## config.mk

```make
export PLATFORM = ihp-sg13g2
export DESIGN_NAME = rcb_arb_flat
export DESIGN_NICKNAME = d
export VERILOG_FILES = /design/src/rtl/strategy_pkg.sv /design/src/rtl/rcb_arb_if.sv /design/src/rtl/rcb_arb.sv /design/src/flat_wrapper.sv
export SDC_FILE = /design/constraint.sdc
export NUM_CORES = 1
export LEC_CHECK = 0
export BUFFER_PORTS_ARGS = -buffer_cell sg13g2_buf_2
export CAP_MARGIN = 20
export CORE_AREA = 20 20 151 154
export DETAILED_ROUTE_END_ITERATION = 6
export DIE_AREA = 0 0 171 174
export GPL_TIMING_DRIVEN = 0
export MAX_ROUTING_LAYER = Metal4
export PLACE_DENSITY = 0.89
export SLEW_MARGIN = 20
export SYNTH_ARGS = -nofsm -noshare
export SYNTH_HDL_FRONTEND = slang
export SYNTH_SLANG_ARGS = --single-unit
```

## constraint.sdc

```tcl
create_clock -name clk -period 1.8 [get_ports clk]
set_input_delay 0.27 -clock clk [delete_from_list [all_inputs] [get_ports clk]]
set_output_delay 0.27 -clock clk [all_outputs]
set_load 0.03 [all_outputs]
```

## src/rtl/strategy_pkg.sv

```systemverilog
// Shared types and default RCB table geometry for the strategy wrapper.
package strategy_pkg;

  typedef enum logic [1:0] {
    IDLE    = 2'd0,
    RD_WAIT = 2'd1,
    RD_DONE = 2'd2
  } arb_state_e;

  localparam int SRCB_AW = 14;
  localparam int SRCB_DW = 64;
  localparam int PRCB_AW = 12;
  localparam int PRCB_DW = 64;
  localparam int VRCB_AW = 12;
  localparam int VRCB_DW = 64;
  localparam int ORCB_AW = 14;
  localparam int ORCB_DW = 64;

  localparam int WAIT_CNT_W = 16;

endpackage

```

## src/rtl/rcb_arb_if.sv

```systemverilog
// Host (HPB) access channel into one RCB arbiter: request fields plus grant/read-return.
interface rcb_arb_if #(
  parameter int RAM_WIDTH  = 64,
  parameter int ADDR_WIDTH = 14
);
  logic                  hst_req;
  logic                  hst_wr;
  logic [ADDR_WIDTH-1:0] hst_addr;
  logic [RAM_WIDTH-1:0]  hst_wdata;
  logic                  hst_ack;
  logic [RAM_WIDTH-1:0]  hst_rdata;
  logic                  hst_rvalid;

  modport master (
    output hst_req, hst_wr, hst_addr, hst_wdata,
    input  hst_ack, hst_rdata, hst_rvalid
  );

  modport slave (
    input  hst_req, hst_wr, hst_addr, hst_wdata,
    output hst_ack, hst_rdata, hst_rvalid
  );
endinterface

```

## src/rtl/rcb_arb.sv

```systemverilog
// Single-port RCB RAM arbiter: strategy reads pass straight through, host
// accesses slot into cycles between ticks, with a sticky starvation flag.
module rcb_arb
  import strategy_pkg::*;
#(
  parameter int RAM_WIDTH  = 64,
  parameter int ADDR_WIDTH = 14,
  parameter int MAX_WAIT   = 1024
) (
  input  logic                  clk,
  input  logic                  reset_n,
  input  logic                  sef_busy,
  input  logic                  sef_read,
  input  logic [ADDR_WIDTH-1:0] t2t_rd_addr,
  rcb_arb_if.slave              hst,
  input  logic                  stat_clr,
  output logic                  hst_starve,
  output logic                  ram_en,
  output logic                  ram_we,
  output logic [ADDR_WIDTH-1:0] ram_addr,
  output logic [RAM_WIDTH-1:0]  ram_wdata,
  input  logic [RAM_WIDTH-1:0]  ram_rdata,
  output logic [RAM_WIDTH-1:0]  rcb_data
);

  localparam logic [WAIT_CNT_W-1:0] WAIT_LAST = WAIT_CNT_W'(MAX_WAIT - 1);

  arb_state_e              state, state_nxt;
  logic                    grant;
  logic                    wait_inc;
  logic                    starve_set;
  logic [WAIT_CNT_W-1:0]   wait_cnt;
  logic [RAM_WIDTH-1:0]    rdata_q;

  always_ff @(posedge clk or negedge reset_n) begin
    if (!reset_n) state <= IDLE;
    else          state <= state_nxt;
  end

  // Port drive is gated by reset_n so the RAM sees a quiet port during reset.
  always_comb begin
    state_nxt = state;
    grant     = 1'b0;
    ram_en    = 1'b0;
    ram_we    = 1'b0;
    ram_addr  = '0;
    ram_wdata = '0;
    unique case (state)
      IDLE: begin
        if (reset_n && hst.hst_req && !sef_read && !sef_busy) begin
          grant = 1'b1;
          if (!hst.hst_wr) state_nxt = RD_WAIT;
        end
      end
      RD_WAIT: state_nxt = RD_DONE;
      RD_DONE: state_nxt = IDLE;
      default: state_nxt = IDLE;
    endcase
    if (reset_n && sef_read) begin
      ram_en   = 1'b1;
      ram_addr = t2t_rd_addr;
    end else if (grant) begin
      ram_en    = 1'b1;
      ram_we    = hst.hst_wr;
      ram_addr  = hst.hst_addr;
      ram_wdata = hst.hst_wdata;
    end
  end

  assign hst.hst_ack    = grant;
  assign hst.hst_rvalid = (state == RD_DONE);
  assign hst.hst_rdata  = rdata_q;
  assign rcb_data       = ram_rdata;

  // RD_WAIT is the RAM output cycle of the granted host read.
  always_ff @(posedge clk or negedge reset_n) begin
    if (!reset_n)              rdata_q <= '0;
    else if (state == RD_WAIT) rdata_q <= ram_rdata;
  end

  assign wait_inc   = hst.hst_req && !grant;
  // WAIT_LAST never equals all-ones, so a saturated counter cannot re-fire.
  assign starve_set = wait_inc && (wait_cnt == WAIT_LAST);

  always_ff @(posedge clk or negedge reset_n) begin
    if (!reset_n)               wait_cnt <= '0;
    else if (!wait_inc)         wait_cnt <= '0;
    else if (wait_cnt != '1)    wait_cnt <= wait_cnt + 1'b1;
  end

  always_ff @(posedge clk or negedge reset_n) begin
    if (!reset_n)        hst_starve <= 1'b0;
    else if (starve_set) hst_starve <= 1'b1;
    else if (stat_clr)   hst_starve <= 1'b0;
  end

endmodule

```

## src/flat_wrapper.sv

```systemverilog
// flat-port wrapper written by rule: the top's interface ports become plain ports
module rcb_arb_flat import strategy_pkg::*;
#(
  parameter int RAM_WIDTH  = 64,
  parameter int ADDR_WIDTH = 14,
  parameter int MAX_WAIT   = 1024
)
  (clk, reset_n, sef_busy, sef_read, t2t_rd_addr, stat_clr, hst_starve, ram_en, ram_we, ram_addr, ram_wdata, ram_rdata, rcb_data, hst_hst_req, hst_hst_wr, hst_hst_addr, hst_hst_wdata, hst_hst_ack, hst_hst_rdata, hst_hst_rvalid);
  rcb_arb_if #(.RAM_WIDTH(RAM_WIDTH), .ADDR_WIDTH(ADDR_WIDTH)) hst_i ();
  input  logic clk;
  input  logic reset_n;
  input  logic sef_busy;
  input  logic sef_read;
  input  logic [ADDR_WIDTH-1:0] t2t_rd_addr;
  input  logic stat_clr;
  output logic hst_starve;
  output logic ram_en;
  output logic ram_we;
  output logic [ADDR_WIDTH-1:0] ram_addr;
  output logic [RAM_WIDTH-1:0] ram_wdata;
  input  logic [RAM_WIDTH-1:0] ram_rdata;
  output logic [RAM_WIDTH-1:0] rcb_data;
  input wire logic [$bits(hst_i.hst_req)-1:0] hst_hst_req;
  input wire logic [$bits(hst_i.hst_wr)-1:0] hst_hst_wr;
  input wire logic [$bits(hst_i.hst_addr)-1:0] hst_hst_addr;
  input wire logic [$bits(hst_i.hst_wdata)-1:0] hst_hst_wdata;
  output wire logic [$bits(hst_i.hst_ack)-1:0] hst_hst_ack;
  output wire logic [$bits(hst_i.hst_rdata)-1:0] hst_hst_rdata;
  output wire logic [$bits(hst_i.hst_rvalid)-1:0] hst_hst_rvalid;
  assign hst_i.hst_req = hst_hst_req;
  assign hst_i.hst_wr = hst_hst_wr;
  assign hst_i.hst_addr = hst_hst_addr;
  assign hst_i.hst_wdata = hst_hst_wdata;
  assign hst_hst_ack = hst_i.hst_ack;
  assign hst_hst_rdata = hst_i.hst_rdata;
  assign hst_hst_rvalid = hst_i.hst_rvalid;
  rcb_arb #(.RAM_WIDTH(RAM_WIDTH), .ADDR_WIDTH(ADDR_WIDTH), .MAX_WAIT(MAX_WAIT)) u_core (.clk(clk), .reset_n(reset_n), .sef_busy(sef_busy), .sef_read(sef_read), .t2t_rd_addr(t2t_rd_addr), .hst(hst_i), .stat_clr(stat_clr), .hst_starve(hst_starve), .ram_en(ram_en), .ram_we(ram_we), .ram_addr(ram_addr), .ram_wdata(ram_wdata), .ram_rdata(ram_rdata), .rcb_data(rcb_data));
endmodule
```

==> results of run 1 <==
-- power groups by stage --
stage | Combinational [mW] | Clock [mW] | Sequential (mW)
floorplan | 0.356 | 0 | 3.38
global placement | 1.26 | 0 | 3.06
detailed placement | 1.28 | 0 | 3.08
CTS | 1.30 | 1.21 | 3.06
global route | 1.36 | 1.28 | 3.08
finish | 1.29 | 1.18 | 3.06
-- layout make-up --
type | instances | area (um2) | area share [%]
sequential | 83 | 4070 | 34.9
multi-input combinational | 223 | 2710 | 23.2
buffer | 84 | 621 | 5.32
clock inverter | 13 | 70.8 | 0.607
clock buffer | 17 | 392 | 3.36
inverter | 23 | 125 | 1.07
timing repair buffer | 408 | 3680 | 31.5
-- cell families after synthesis --
kind of cell	Yosys count
AOI/OAI and AO/OA	28
buffers and inverters	107
DFF	83
muxes	66
and+or+nand+nor	129
-- critical path, stage by stage, from the launching register on --
cell	delay, ps
dfrbpq_1	200
nor4_2	170
buf_2	110
buf_2	110
buf_2	120
buf_4	130
and2_1	120
buf_2	130
-- registers in the layout, indices dropped and copies added, names as in the netlist --
name	count
u_core.hst.hst_rdata	64
u_core.hst_starve	1
u_core.state	2
u_core.wait_cnt	16
-- worst max-delay path by stage --
stage,from,to,cells after the start
floorplan,sef_read,ram_wdata[10],5
global placement,reset_n,ram_wdata[27],7
detailed placement,reset_n,ram_wdata[33],12
CTS,reset_n,ram_wdata[33],10
global route,u_core.state[1]$_DFFE_PN0P_,ram_wdata[33],7
finish,u_core.state[1]$_DFFE_PN0P_,ram_wdata[29],7
-- per-layer routing --
metal   up-vias  GRT usage, %  part of all wire [%]
Metal3      108          22.1                    55
Metal2     2034          24.6                    42
Metal4        0             0                   2.7
Metal1     2264             -                     -
Metal5        -             -                     0
-- synthesized netlist by cell type --
cell type  instances  share of area [%]
a22oi_1           14                2.0
or2_1              1               0.12
dfrbpq_1          83                 54
nand3_1            7               0.84
nor3_1            22                2.7
nand2b_1           3               0.36
and2_1            68                8.2
buf_2              5               0.60
a221oi_1           1               0.19
a21oi_1           11                1.3
and4_1             3               0.58
mux2_1            66                 16
nand2_1            2               0.19
nor4_2             2               0.58
buf_1             79                7.6
inv_1             23                1.7
nor4_1             2               0.29
nand4_1            5               0.72
a21o_1             1               0.17
and3_1             2               0.34
a21oi_2            1               0.19
nor2_1             6               0.58
nor2b_1            6               0.72
-- through the flow --
step / hold slack (ps) / area (um2)
floorplan: 283 / 7520
global placement: 300 / 10900
detailed placement: 303 / 11200
CTS: 47.6 / 11600
global route: 39.4 / 11700
finish: 63.2 / 11700
-- layout by cell type, fill, tap and decap left out --
cell type,count
dfrbpq_1,83
nand4_1,5
nor2b_1,6
a21oi_1,11
buf_8,17
a22oi_1,14
nand3_1,7
and2_1,68
a21o_1,1
or2_1,1
nor2_1,6
and3_1,2
inv_1,36
a221oi_1,1
buf_1,106
nor4_2,2
and4_1,3
nor3_1,22
buf_2,383
nand2_1,2
mux2_1,66
buf_4,3
nor4_1,2
nand2b_1,3
a21oi_2,1
-- repair_timing --
| action | 4_1_cts | 5_1_grt |
|---|---|---|
| pin swaps | 1 | 0 |
| endpoints found under the setup margin | 81 | 41 |
| setup buffers | 1 | 1 |
| resized for setup | 6 | 6 |
==> qor.csv, run 1 <==
stage;metric;value;unit
sta;max-fanout violation count;1;
die;# IOs;374;
clocking;Clock transition at path regs;30;ps
power_and_ir_drop;Reg power frac;55.3;%
placement;RePlAce Congestion;0.947;
synth;Mapped Cells;413;
detailed_routing;Pre-antenna DRT Iters;4;
detailed_routing;ANT nets after route;0;
placement;Placed Cells;821;
critical_path;reg-to-reg startpoint;u_core.state[0]$_DFFE_PN0P_;
synth;Simple-Gate Fraction of Synth Area;16.2;%
power_and_ir_drop;Net Sw Frac;24.7;%
placement;pre-CTS setup slack;-709;ps
sta;TNS Setup;0;ps
sta;Final Cycle Share;94.4;%
run_status;status;finished with violations;
power_and_ir_drop;total power;5.54;mW
global_routing;largest net degree at the start of global routing;17;
sta;Slew headroom;85.8;%
min_path;hold path startpoint;hst_hst_wr;
layout;Layout fillers;767;
min_path;hold path endpoint;u_core.state[0]$_DFFE_PN0P_;
critical_path;number of cells on the worst reg-to-reg path;6;
detailed_routing;final wirelength;26800;um
sta;Final WS setup;102;ps
detailed_routing;initial drt markers;163;
detailed_routing;DRC Markers;0;
layout;area delta synth->final;55.1;%
power_and_ir_drop;combinational share of power;23.4;%
detailed_routing;routed wl Metal4;722;um
die;row count;34;
detailed_routing;WL per Instance;31.5;um
placement;number of port buffers;373;
critical_path;CP Max Fanout;8;
power_and_ir_drop;Peak VDD IR;9.01;mV
layout;Non-Filler Instances;851;
clocking;CTS tree;done;
synth;synthesized cell area;7520;um2
detailed_routing;wire length on Metal3;14700;um
synth;XOR/XNOR Fraction of Synth Area;0;%
clocking;htree depth;4;
power_and_ir_drop;Power Internal;4.17;mW
critical_path;endpoint type of the worst setup path;output pin;
synth;synth unique cells;23;
clocking;root buf cell;buf_4;
synth;register area share after synthesis;54.1;%
global_routing;Total Routing Usage GR;16.1;%
die;Initial Util;44.8;%
critical_path;Startpoint Class;flip-flop;
clocking;Bufs on Longest Clock Path;2;
synth;Post-Syn Nets;576;
clocking;worst skew pair latency;340;ps
synth;post-synthesis register bit count;83;
sta;clk_skew;7.69;ps
synth;Syn Area/Cell;18.2;um2
layout;share of cells above drive strength 1;47.7;%
synth;compound-cell area share of the yosys netlist;3.90;%
global_routing;vias in the first global route;4512;
critical_path;critical path required time;1530;ps
sta;Worst-Margin Slew;356;ps
detailed_routing;routed via count;4406;
placement;DP HPWL;22800;um
critical_path;Setup CP Type;reg -> out;
sta;Tmin final;1700;ps
clocking;TritonCTS buffer count;17;
layout;Layout Nets;1003;
sta;RSZ-0062 raised after global routing;no;
die;die area;29800;um2
power_and_ir_drop;Sw Pwr;1.37;mW
die;Die Span Y;174;um
global_routing;first-pass GRT wire length;36900;um
run_status;failing checks;fanout limit;
min_path;class of the worst hold path;in -> reg;
synth;Yosys warnings;1;
die;Tapcells;0;
power_and_ir_drop;PwrDens;475;nW/um2
sta;final count of hold timing violations;0;
detailed_routing;Vias/cell;5.18;
layout;final core occ;69.5;%
die;core outline area;16800;um2
clocking;# clock sinks;83;
clocking;hold-fix buffers at CTS;0;
synth;main combinational cell family by area after synthesis;simple AND/OR/NAND/NOR gates;
global_routing;grt total ovfl;0;
critical_path;arrival time worst endpoint;1430;ps
die;DIE WIDTH;171;um
power_and_ir_drop;Clock Power Share;21.4;%
global_routing;number of antenna violations at the first check in global routing;0;
critical_path;R2R Setup Slk;340;ps
min_path;hold path depth;2;
sta;Final Setup Violations;0;
critical_path;reg-to-reg endpoint;u_core.hst.hst_rdata[3]$_DFFE_PN0P_;
synth;mux share of post-synthesis cell area;15.9;%
power_and_ir_drop;Leakage;419;nW
layout;antenna cells;0;
detailed_routing;Routed Metal2 length;11400;um
job;Max Cap Viol;0;
sta;FMAX;0.589;GHz
sta;final max-slew violation count;0;
Note: power is estimated with default switching activity, not from simulation.
==> run 2: changes to the inputs <==
--- a/config.mk
+++ b/config.mk
@@ -7,12 +7,13 @@
 export LEC_CHECK = 0
 export BUFFER_PORTS_ARGS = -buffer_cell sg13g2_buf_2
 export CAP_MARGIN = 20
-export CORE_AREA = 20 20 151 154
+export CORE_AREA = 20 20 158 147
 export DETAILED_ROUTE_END_ITERATION = 6
-export DIE_AREA = 0 0 171 174
+export DIE_AREA = 0 0 178 167
 export GPL_TIMING_DRIVEN = 0
 export MAX_ROUTING_LAYER = Metal4
 export PLACE_DENSITY = 0.89
+export RECOVER_POWER = 25
 export SLEW_MARGIN = 20
 export SYNTH_ARGS = -nofsm -noshare
 export SYNTH_HDL_FRONTEND = slang
==> run 2 against run 1 <==
The flow still finishes with violations (fanout limit). First-iteration DRC count grew 34%. Global-route usage increased by 0.059 points. Critical path depth grew 4. Combinational power is essentially flat. Design area is 0.73% higher. Sequential power barely moved. Setup slack worse by 5.8 ps. Flip-flop and latch count unchanged. Routed wire length down 0.18%. Clock skew is 0.86 ps lower. Clock power barely moved. Non-clock buffer count up 1. Highest routed layer unchanged.
==> qor.csv, run 2 (synthesis results as in run 1) <==
stage;metric;value;unit;change
layout;antenna cells;0;;unchanged
global_routing;global-route Metal4 utilization;0.569;%;was 0%
die;DIE WIDTH;178;um;was 171 um
clocking;# clock sinks;83;;unchanged
die;Die Span Y;167;um;was 174 um
placement;number of port buffers;373;;unchanged
sta;TNS Setup;0;ps;unchanged
global_routing;grt total ovfl;0;;unchanged
global_routing;Total Routing Usage GR;16.1;%;about the same
clocking;Bufs on Longest Clock Path;2;;unchanged
global_routing;Metal3 Use GR;20.2;%;was 22.1%
detailed_routing;Vias/cell;5.17;;was 5.18
die;Tapcells;0;;unchanged
layout;area delta synth->final;56.2;%;was 55.1%
sta;FMAX;0.587;GHz;was 0.589 GHz
clocking;CTS tree;done;;unchanged
die;Initial Util;45.1;%;was 44.8%
global_routing;first-pass GRT wire length;37500;um;was 36900 um
sta;Slew headroom;85.7;%;was 85.8%
critical_path;CP Max Fanout;8;;unchanged
power_and_ir_drop;Leakage;412;nW;was 419 nW
critical_path;Setup CP Type;in -> out;;was reg -> out
sta;final count of hold timing violations;0;;unchanged
detailed_routing;routed via count;4409;;was 4406
power_and_ir_drop;Clock Power Share;21.3;%;was 21.4%
clocking;worst skew pair latency;330;ps;was 340 ps
global_routing;vias in the first global route;4614;;was 4512
detailed_routing;ANT nets after route;0;;unchanged
clocking;Clock transition at path regs;30;ps;about the same
power_and_ir_drop;Reg power frac;55.3;%;about the same
placement;placed cell area;11100;um2;was 11200 um2
sta;final max-slew violation count;0;;unchanged
detailed_routing;initial drt markers;219;;was 163
sta;Worst-Margin Slew;357;ps;was 356 ps
layout;fin area;11700;um2;about the same
detailed_routing;DRC Markers;0;;unchanged
placement;RePlAce Congestion;0.962;;was 0.947
global_routing;Top Usage Layer GRT;Metal2;;unchanged
layout;Layout Nets;1004;;was 1003
layout;final core occ;70.5;%;was 69.5%
layout;commonest non-fill, non-tap cell in the layout;buf_2;;unchanged
sta;Final Setup Violations;0;;unchanged
critical_path;arrival time worst endpoint;1430;ps;about the same
placement;DP HPWL;23100;um;was 22800 um
layout;most frequent cells in the layout;buf_2 (342), buf_1 (132), dfrbpq_1 (83), and2_1 (68), mux2_1 (66);;was buf_2 (383), buf_1 (106), dfrbpq_1 (83), and2_1 (68), mux2_1 (66)
layout;share of cells above drive strength 1;44.7;%;was 47.7%
critical_path;endpoint type of the worst setup path;output pin;;unchanged
global_routing;number of antenna violations at the first check in global routing;0;;unchanged
die;core outline area;16700;um2;was 16800 um2
layout;max FFs per register;64;;unchanged
power_and_ir_drop;Sw Pwr;1.37;mW;about the same
sta;max-fanout violation count;1;;unchanged
sta;clk_skew;6.83;ps;was 7.69 ps
sta;Final Cycle Share;94.7;%;was 94.4%
power_and_ir_drop;total power;5.53;mW;was 5.54 mW
power_and_ir_drop;Peak VDD IR;11.5;mV;was 9.01 mV
min_path;class of the worst hold path;in -> reg;;unchanged
power_and_ir_drop;Net Sw Frac;24.7;%;about the same
die;# IOs;374;;unchanged
clocking;htree depth;4;;unchanged
critical_path;critical path required time;1530;ps;about the same
job;Max Cap Viol;0;;unchanged
critical_path;Startpoint Class;input pin;;was flip-flop
global_routing;largest net degree at the start of global routing;17;;unchanged
clocking;root buf cell;buf_4;;unchanged
detailed_routing;WL per Instance;31.4;um;was 31.5 um
sta;Tmin final;1700;ps;about the same
clocking;hold-fix buffers at CTS;0;;unchanged
run_status;failing checks;fanout limit;;unchanged
sta;RSZ-0062 raised after global routing;no;;unchanged
die;die area;29700;um2;was 29800 um2
power_and_ir_drop;combinational share of power;23.3;%;was 23.4%
detailed_routing;Pre-antenna DRT Iters;5;;was 4
power_and_ir_drop;PwrDens;471;nW/um2;was 475 nW/um2
clocking;TritonCTS buffer count;17;;unchanged
power_and_ir_drop;Power Internal;4.17;mW;about the same
die;row count;32;;was 34
detailed_routing;final wirelength;26800;um;about the same
run_status;status;finished with violations;;unchanged
global_routing;grt Metal2 use;26.5;%;was 24.6%
run 2: cell types whose count changed in the layout (fill, tap and decap cells not counted):
| cell | before | now |
|---|---|---|
| buf_2 | 383 | 342 |
| buf_1 | 106 | 132 |
| buf_4 | 3 | 15 |
| buf_8 | 17 | 21 |
run 2: layout make-up:
type | instances | area [um2]
plain buffers | 84 | 635
multi-input cells | 223 | 2710
clock inverters | 13 | 70.8
flip-flops and latches | 83 | 4070
fillers | 756 | 4920
clock buffers | 17 | 392
inverters | 23 | 125
repair buffers | 409 | 3750
run 2: path summary, 6_finish.rpt:
path	start	to	slack (ps)	depth (start not counted)
setup / recovery	reset_n	ram_wdata[24]	100	11
hold / removal	hst_hst_wr	u_core.state[0]$_DFFE_PN0P_	60	2
setup reg to reg	u_core.state[0]$_DFFE_PN0P_	u_core.hst.hst_rdata[53]$_DFFE_PN0P_	380	6
hold reg to reg	u_core.wait_cnt[3]$_DFFE_PN0P_	u_core.wait_cnt[3]$_DFFE_PN0P_	310	2
max in group asynchronous	reset_n	u_core.hst.hst_rdata[29]$_DFFE_PN0P_	680	5
min in group asynchronous	reset_n	u_core.wait_cnt[1]$_DFFE_PN0P_	240	2
run 2: timing repair:
| item | 4_1_cts | 5_1_grt |
|---|---|---|
| pin swaps | 1 | 1 |
| resized for setup | 12 | 23 |
| setup buffers | 1 | 2 |
| endpoints found under the setup margin | 81 | 63 |
run 2: power groups by stage:
stage	logic, mW	registers (mW)	clock network [mW]
after floorplan	0.356	3.38	0
after global placement	1.25	3.06	0
after detailed placement	1.29	3.08	0
after CTS	1.30	3.06	1.20
after global routing	1.36	3.08	1.27
final	1.29	3.06	1.18
run 2: metal layers:
metal   share of wire (%)  routed length (um)
Metal2                 46               12400
Metal3                 50               13400
Metal4                3.6                 973
Metal5                  0                   0
run 2: per-stage QoR:
step                setup slack, ps  cells  hold WS [ps]
finish                         95.8    852          63.0
global route                   12.3    852          40.5
CTS                            6.82    850          45.3
detailed placement             -535    819           307
global placement               -788    786           299
floorplan                       475    413           283
run 2: critical path, cell delays in order:
cell and delay [ps]:
buf_2 90, buf_8 100, buf_8 90, nand2b_1 70, nor4_2 160, buf_2 120
buf_4 110, buf_8 80, buf_4 100, and2_1 120, buf_2 130
==> run 3: changes to the inputs <==
--- a/config.mk
+++ b/config.mk
@@ -5,14 +5,14 @@
 export SDC_FILE = /design/constraint.sdc
 export NUM_CORES = 1
 export LEC_CHECK = 0
-export BUFFER_PORTS_ARGS = -buffer_cell sg13g2_buf_2
 export CAP_MARGIN = 20
 export CORE_AREA = 20 20 158 147
 export DETAILED_ROUTE_END_ITERATION = 6
 export DIE_AREA = 0 0 178 167
+export DONT_BUFFER_PORTS = 1
 export GPL_TIMING_DRIVEN = 0
 export MAX_ROUTING_LAYER = Metal4
-export PLACE_DENSITY = 0.89
+export PLACE_DENSITY = 0.63
 export RECOVER_POWER = 25
 export SLEW_MARGIN = 20
 export SYNTH_ARGS = -nofsm -noshare
==> run 3 against run 2 <==
The flow still finishes with violations (fanout limit). Core utilization fell by 21 points. Routed wire length decreased by 24%. Design area fell by 30%. Critical endpoint is now ram_wdata[13]. Die area stayed put. Largest power group unchanged. Total power decreased by 9.0%. Global-route usage shrank 4.2 points. Worst hold slack got worse by 27 ps. Largest cell class is now registers. Critical path type is now reg -> out. Fmax rose by 0.14%. Clock power about the same. Highest routed layer unchanged.
==> qor.csv, run 3 (synthesis results as in run 1) <==
stage;metric;value;unit;change
run_status;status;finished with violations;;unchanged
run_status;failing checks;fanout limit;;unchanged
power_and_ir_drop;PwrDens;612;nW/um2;was 471 nW/um2
die;Tapcells;0;;unchanged
detailed_routing;wire length on Metal3;10000;um;was 13400 um
layout;max FFs per register;64;;unchanged
global_routing;Total Routing Usage GR;12.0;%;was 16.1%
layout;area delta synth->final;9.34;%;was 56.2%
critical_path;R2R Setup Slk;380;ps;about the same
layout;share of cells above drive strength 1;12.9;%;was 44.7%
sta;Slew headroom;86.2;%;was 85.7%
critical_path;arrival time worst endpoint;1430;ps;about the same
power_and_ir_drop;Reg power frac;68.4;%;was 55.3%
power_and_ir_drop;Leakage;577;nW;was 412 nW
placement;number of port buffers;0;;was 373
placement;pre-CTS setup slack;116;ps;was -535 ps
critical_path;Setup CP Type;reg -> out;;was in -> out
detailed_routing;Pre-antenna DRT Iters;4;;was 5
clocking;TritonCTS buffer count;17;;unchanged
sta;final max-slew violation count;0;;unchanged
sta;Final Cycle Share;94.5;%;was 94.7%
global_routing;grt total ovfl;0;;unchanged
placement;Placed Cells;425;;was 819
critical_path;CP Max Fanout;8;;unchanged
clocking;worst skew pair latency;340;ps;was 330 ps
clocking;Bufs on Longest Clock Path;2;;unchanged
die;Initial Util;45.1;%;unchanged
critical_path;endpoint type of the worst setup path;output pin;;unchanged
critical_path;slowest stage delay, CP;210;ps;was 160 ps
power_and_ir_drop;Peak VDD IR;5.14;mV;was 11.5 mV
layout;commonest non-fill, non-tap cell in the layout;buf_1;;was buf_2
die;die area;29700;um2;unchanged
layout;antenna cells;0;;unchanged
clocking;htree depth;4;;unchanged
global_routing;number of antenna violations at the first check in global routing;0;;unchanged
die;DIE WIDTH;178;um;unchanged
layout;Layout fillers;922;;was 756
sta;Final WS setup;98.3;ps;was 95.8 ps
sta;Final Setup Violations;0;;unchanged
critical_path;CP Depth;6;;was 11
die;core outline area;16700;um2;unchanged
detailed_routing;ANT nets after route;0;;unchanged
critical_path;CP Cell Sequence;nor4_2 > buf_1 > buf_2 > buf_2 > buf_1 > and2_1;;was buf_2 > buf_8 > buf_8 > nand2b_1 > nor4_2 > buf_2 > buf_4 > buf_8 > buf_4 > and2_1 > buf_2
power_and_ir_drop;Net Sw Frac;23.6;%;was 24.7%
global_routing;largest net degree at the start of global routing;86;;was 17
power_and_ir_drop;combinational share of power;8.2;%;was 23.3%
die;Die Span Y;167;um;unchanged
power_and_ir_drop;Sw Pwr;1.19;mW;was 1.37 mW
placement;DP HPWL;16800;um;was 23100 um
placement;placed cell area;7610;um2;was 11100 um2
sta;Worst-Margin Slew;347;ps;was 357 ps
sta;clk_skew;4.44;ps;was 6.83 ps
min_path;class of the worst hold path;in -> async;;was in -> reg
layout;Layout Nets;618;;was 1004
layout;fin area;8220;um2;was 11700 um2
detailed_routing;initial drt markers;135;;was 219
power_and_ir_drop;total power;5.03;mW;was 5.53 mW
sta;FMAX;0.588;GHz;was 0.587 GHz
detailed_routing;routed via count;3028;;was 4409
layout;register area;4070;um2;unchanged
detailed_routing;WL per Instance;43.6;um;was 31.4 um
layout;most frequent cells in the layout;buf_1 (99), dfrbpq_1 (83), mux2_1 (66), inv_1 (36), and2_1 (35);;was buf_2 (342), buf_1 (132), dfrbpq_1 (83), and2_1 (68), mux2_1 (66)
power_and_ir_drop;Clock Power Share;23.4;%;was 21.3%
placement;RePlAce Congestion;0.994;;was 0.962
detailed_routing;Vias/cell;6.50;;was 5.17
clocking;CTS tree;done;;unchanged
clocking;root buf cell;buf_4;;unchanged
die;row count;32;;unchanged
sta;final count of hold timing violations;0;;unchanged
global_routing;first-pass GRT wire length;27900;um;was 37500 um
sta;max-fanout violation count;1;;unchanged
clocking;# clock sinks;83;;unchanged
sta;Tmin final;1700;ps;about the same
critical_path;number of cells on the worst reg-to-reg path;6;;unchanged
detailed_routing;routed wl Metal4;241;um;was 973 um
critical_path;Top delay family on crit path;buffers and inverters;;unchanged
critical_path;reg-to-reg startpoint;u_core.state[0]$_DFFE_PN0P_;;unchanged
critical_path;critical path required time;1530;ps;about the same
critical_path;buffers plus inverters on the worst setup path;4;;was 8
global_routing;vias in the first global route;3163;;was 4614
layout;Non-Filler Instances;466;;was 852
critical_path;Worst Setup SP;u_core.state[0]$_DFFE_PN0P_;;was reset_n
detailed_routing;Routed Metal2 length;10100;um;was 12400 um
sta;hold slack;35.9;ps;was 63.0 ps
clocking;Clock transition at path regs;40;ps;was 30 ps
critical_path;Startpoint Class;flip-flop;;was input pin
layout;Multi-input gate area;2770;um2;was 2710 um2
die;# IOs;374;;unchanged
critical_path;crit path max-delay cell type;and2_1;;was nor4_2
power_and_ir_drop;Power Internal;3.85;mW;was 4.17 mW
detailed_routing;final wirelength;20300;um;was 26800 um
job;Max Cap Viol;0;;unchanged
detailed_routing;DRC Markers;0;;unchanged
## run 3: changes by cell type in the layout (fill, tap and decap cells not counted), sizes merged
cell,delta
buf,-387
dlygate4sd3,+1
## run 3: final timing paths
kind	endpoint
worst max-delay path	ram_wdata[13]
worst min-delay path	u_core.hst.hst_rdata[28]$_DFFE_PN0P_
worst max register to register	u_core.hst.hst_rdata[17]$_DFFE_PN0P_
worst min register to register	u_core.wait_cnt[15]$_DFFE_PN0P_
max in group asynchronous	u_core.hst.hst_rdata[48]$_DFFE_PN0P_
min in group clk	u_core.hst.hst_rdata[11]$_DFFE_PN0P_
## run 3: final cells by class
cell class / count / share of cell area (%)
plain buffers: 84 / 7.53
clock buffers: 17 / 4.77
clock inverters: 13 / 0.861
inverters: 23 / 1.52
multi-input cells: 223 / 33.7
flip-flops and latches: 83 / 49.5
repair buffers: 23 / 2.18
## run 3: per-stage QoR
stage,TNS [ps],util [%]
finish,0,49.3
global route,-162,49.3
CTS,0,48.6
detailed placement,0,45.6
global placement,0,45.1
floorplan,0,-
## run 3: timing repair
item	4_1_cts	5_1_grt
hold buffers	1	0
hold endpoints to repair	1	0
pin swaps	1	1
setup buffers	2	1
setup endpoints to repair	50	40
resized for setup	0	35
gates cloned	0	0
## run 3: power groups by stage
stage / logic (mW) / registers, mW / clock network, mW
final: 0.414 / 3.44 / 1.18
after global routing: 0.446 / 3.48 / 1.28
after CTS: 0.414 / 3.46 / 1.21
after detailed placement: 0.408 / 3.48 / 0
after global placement: 0.400 / 3.48 / 0
after floorplan: 0.356 / 3.38 / 0
## run 3: worst register-to-register path, delay by kind of cell, from the launching register on
family / cells / stage delay (ps)
buffers and inverters: 4 / 760
AND/OR/NAND/NOR: 1 / 130
multiplexers: 1 / 220
flip-flops: 1 / 200
## run 3: metal layers
layer / global-route usage (%) / up-vias / part of all wire, %
Metal5: - / - / 0
Metal4: 0 / 0 / 1.2
Metal3: 15.0 / 41 / 49
Metal2: 20.1 / 1505 / 50
Metal1: - / 1482 / -
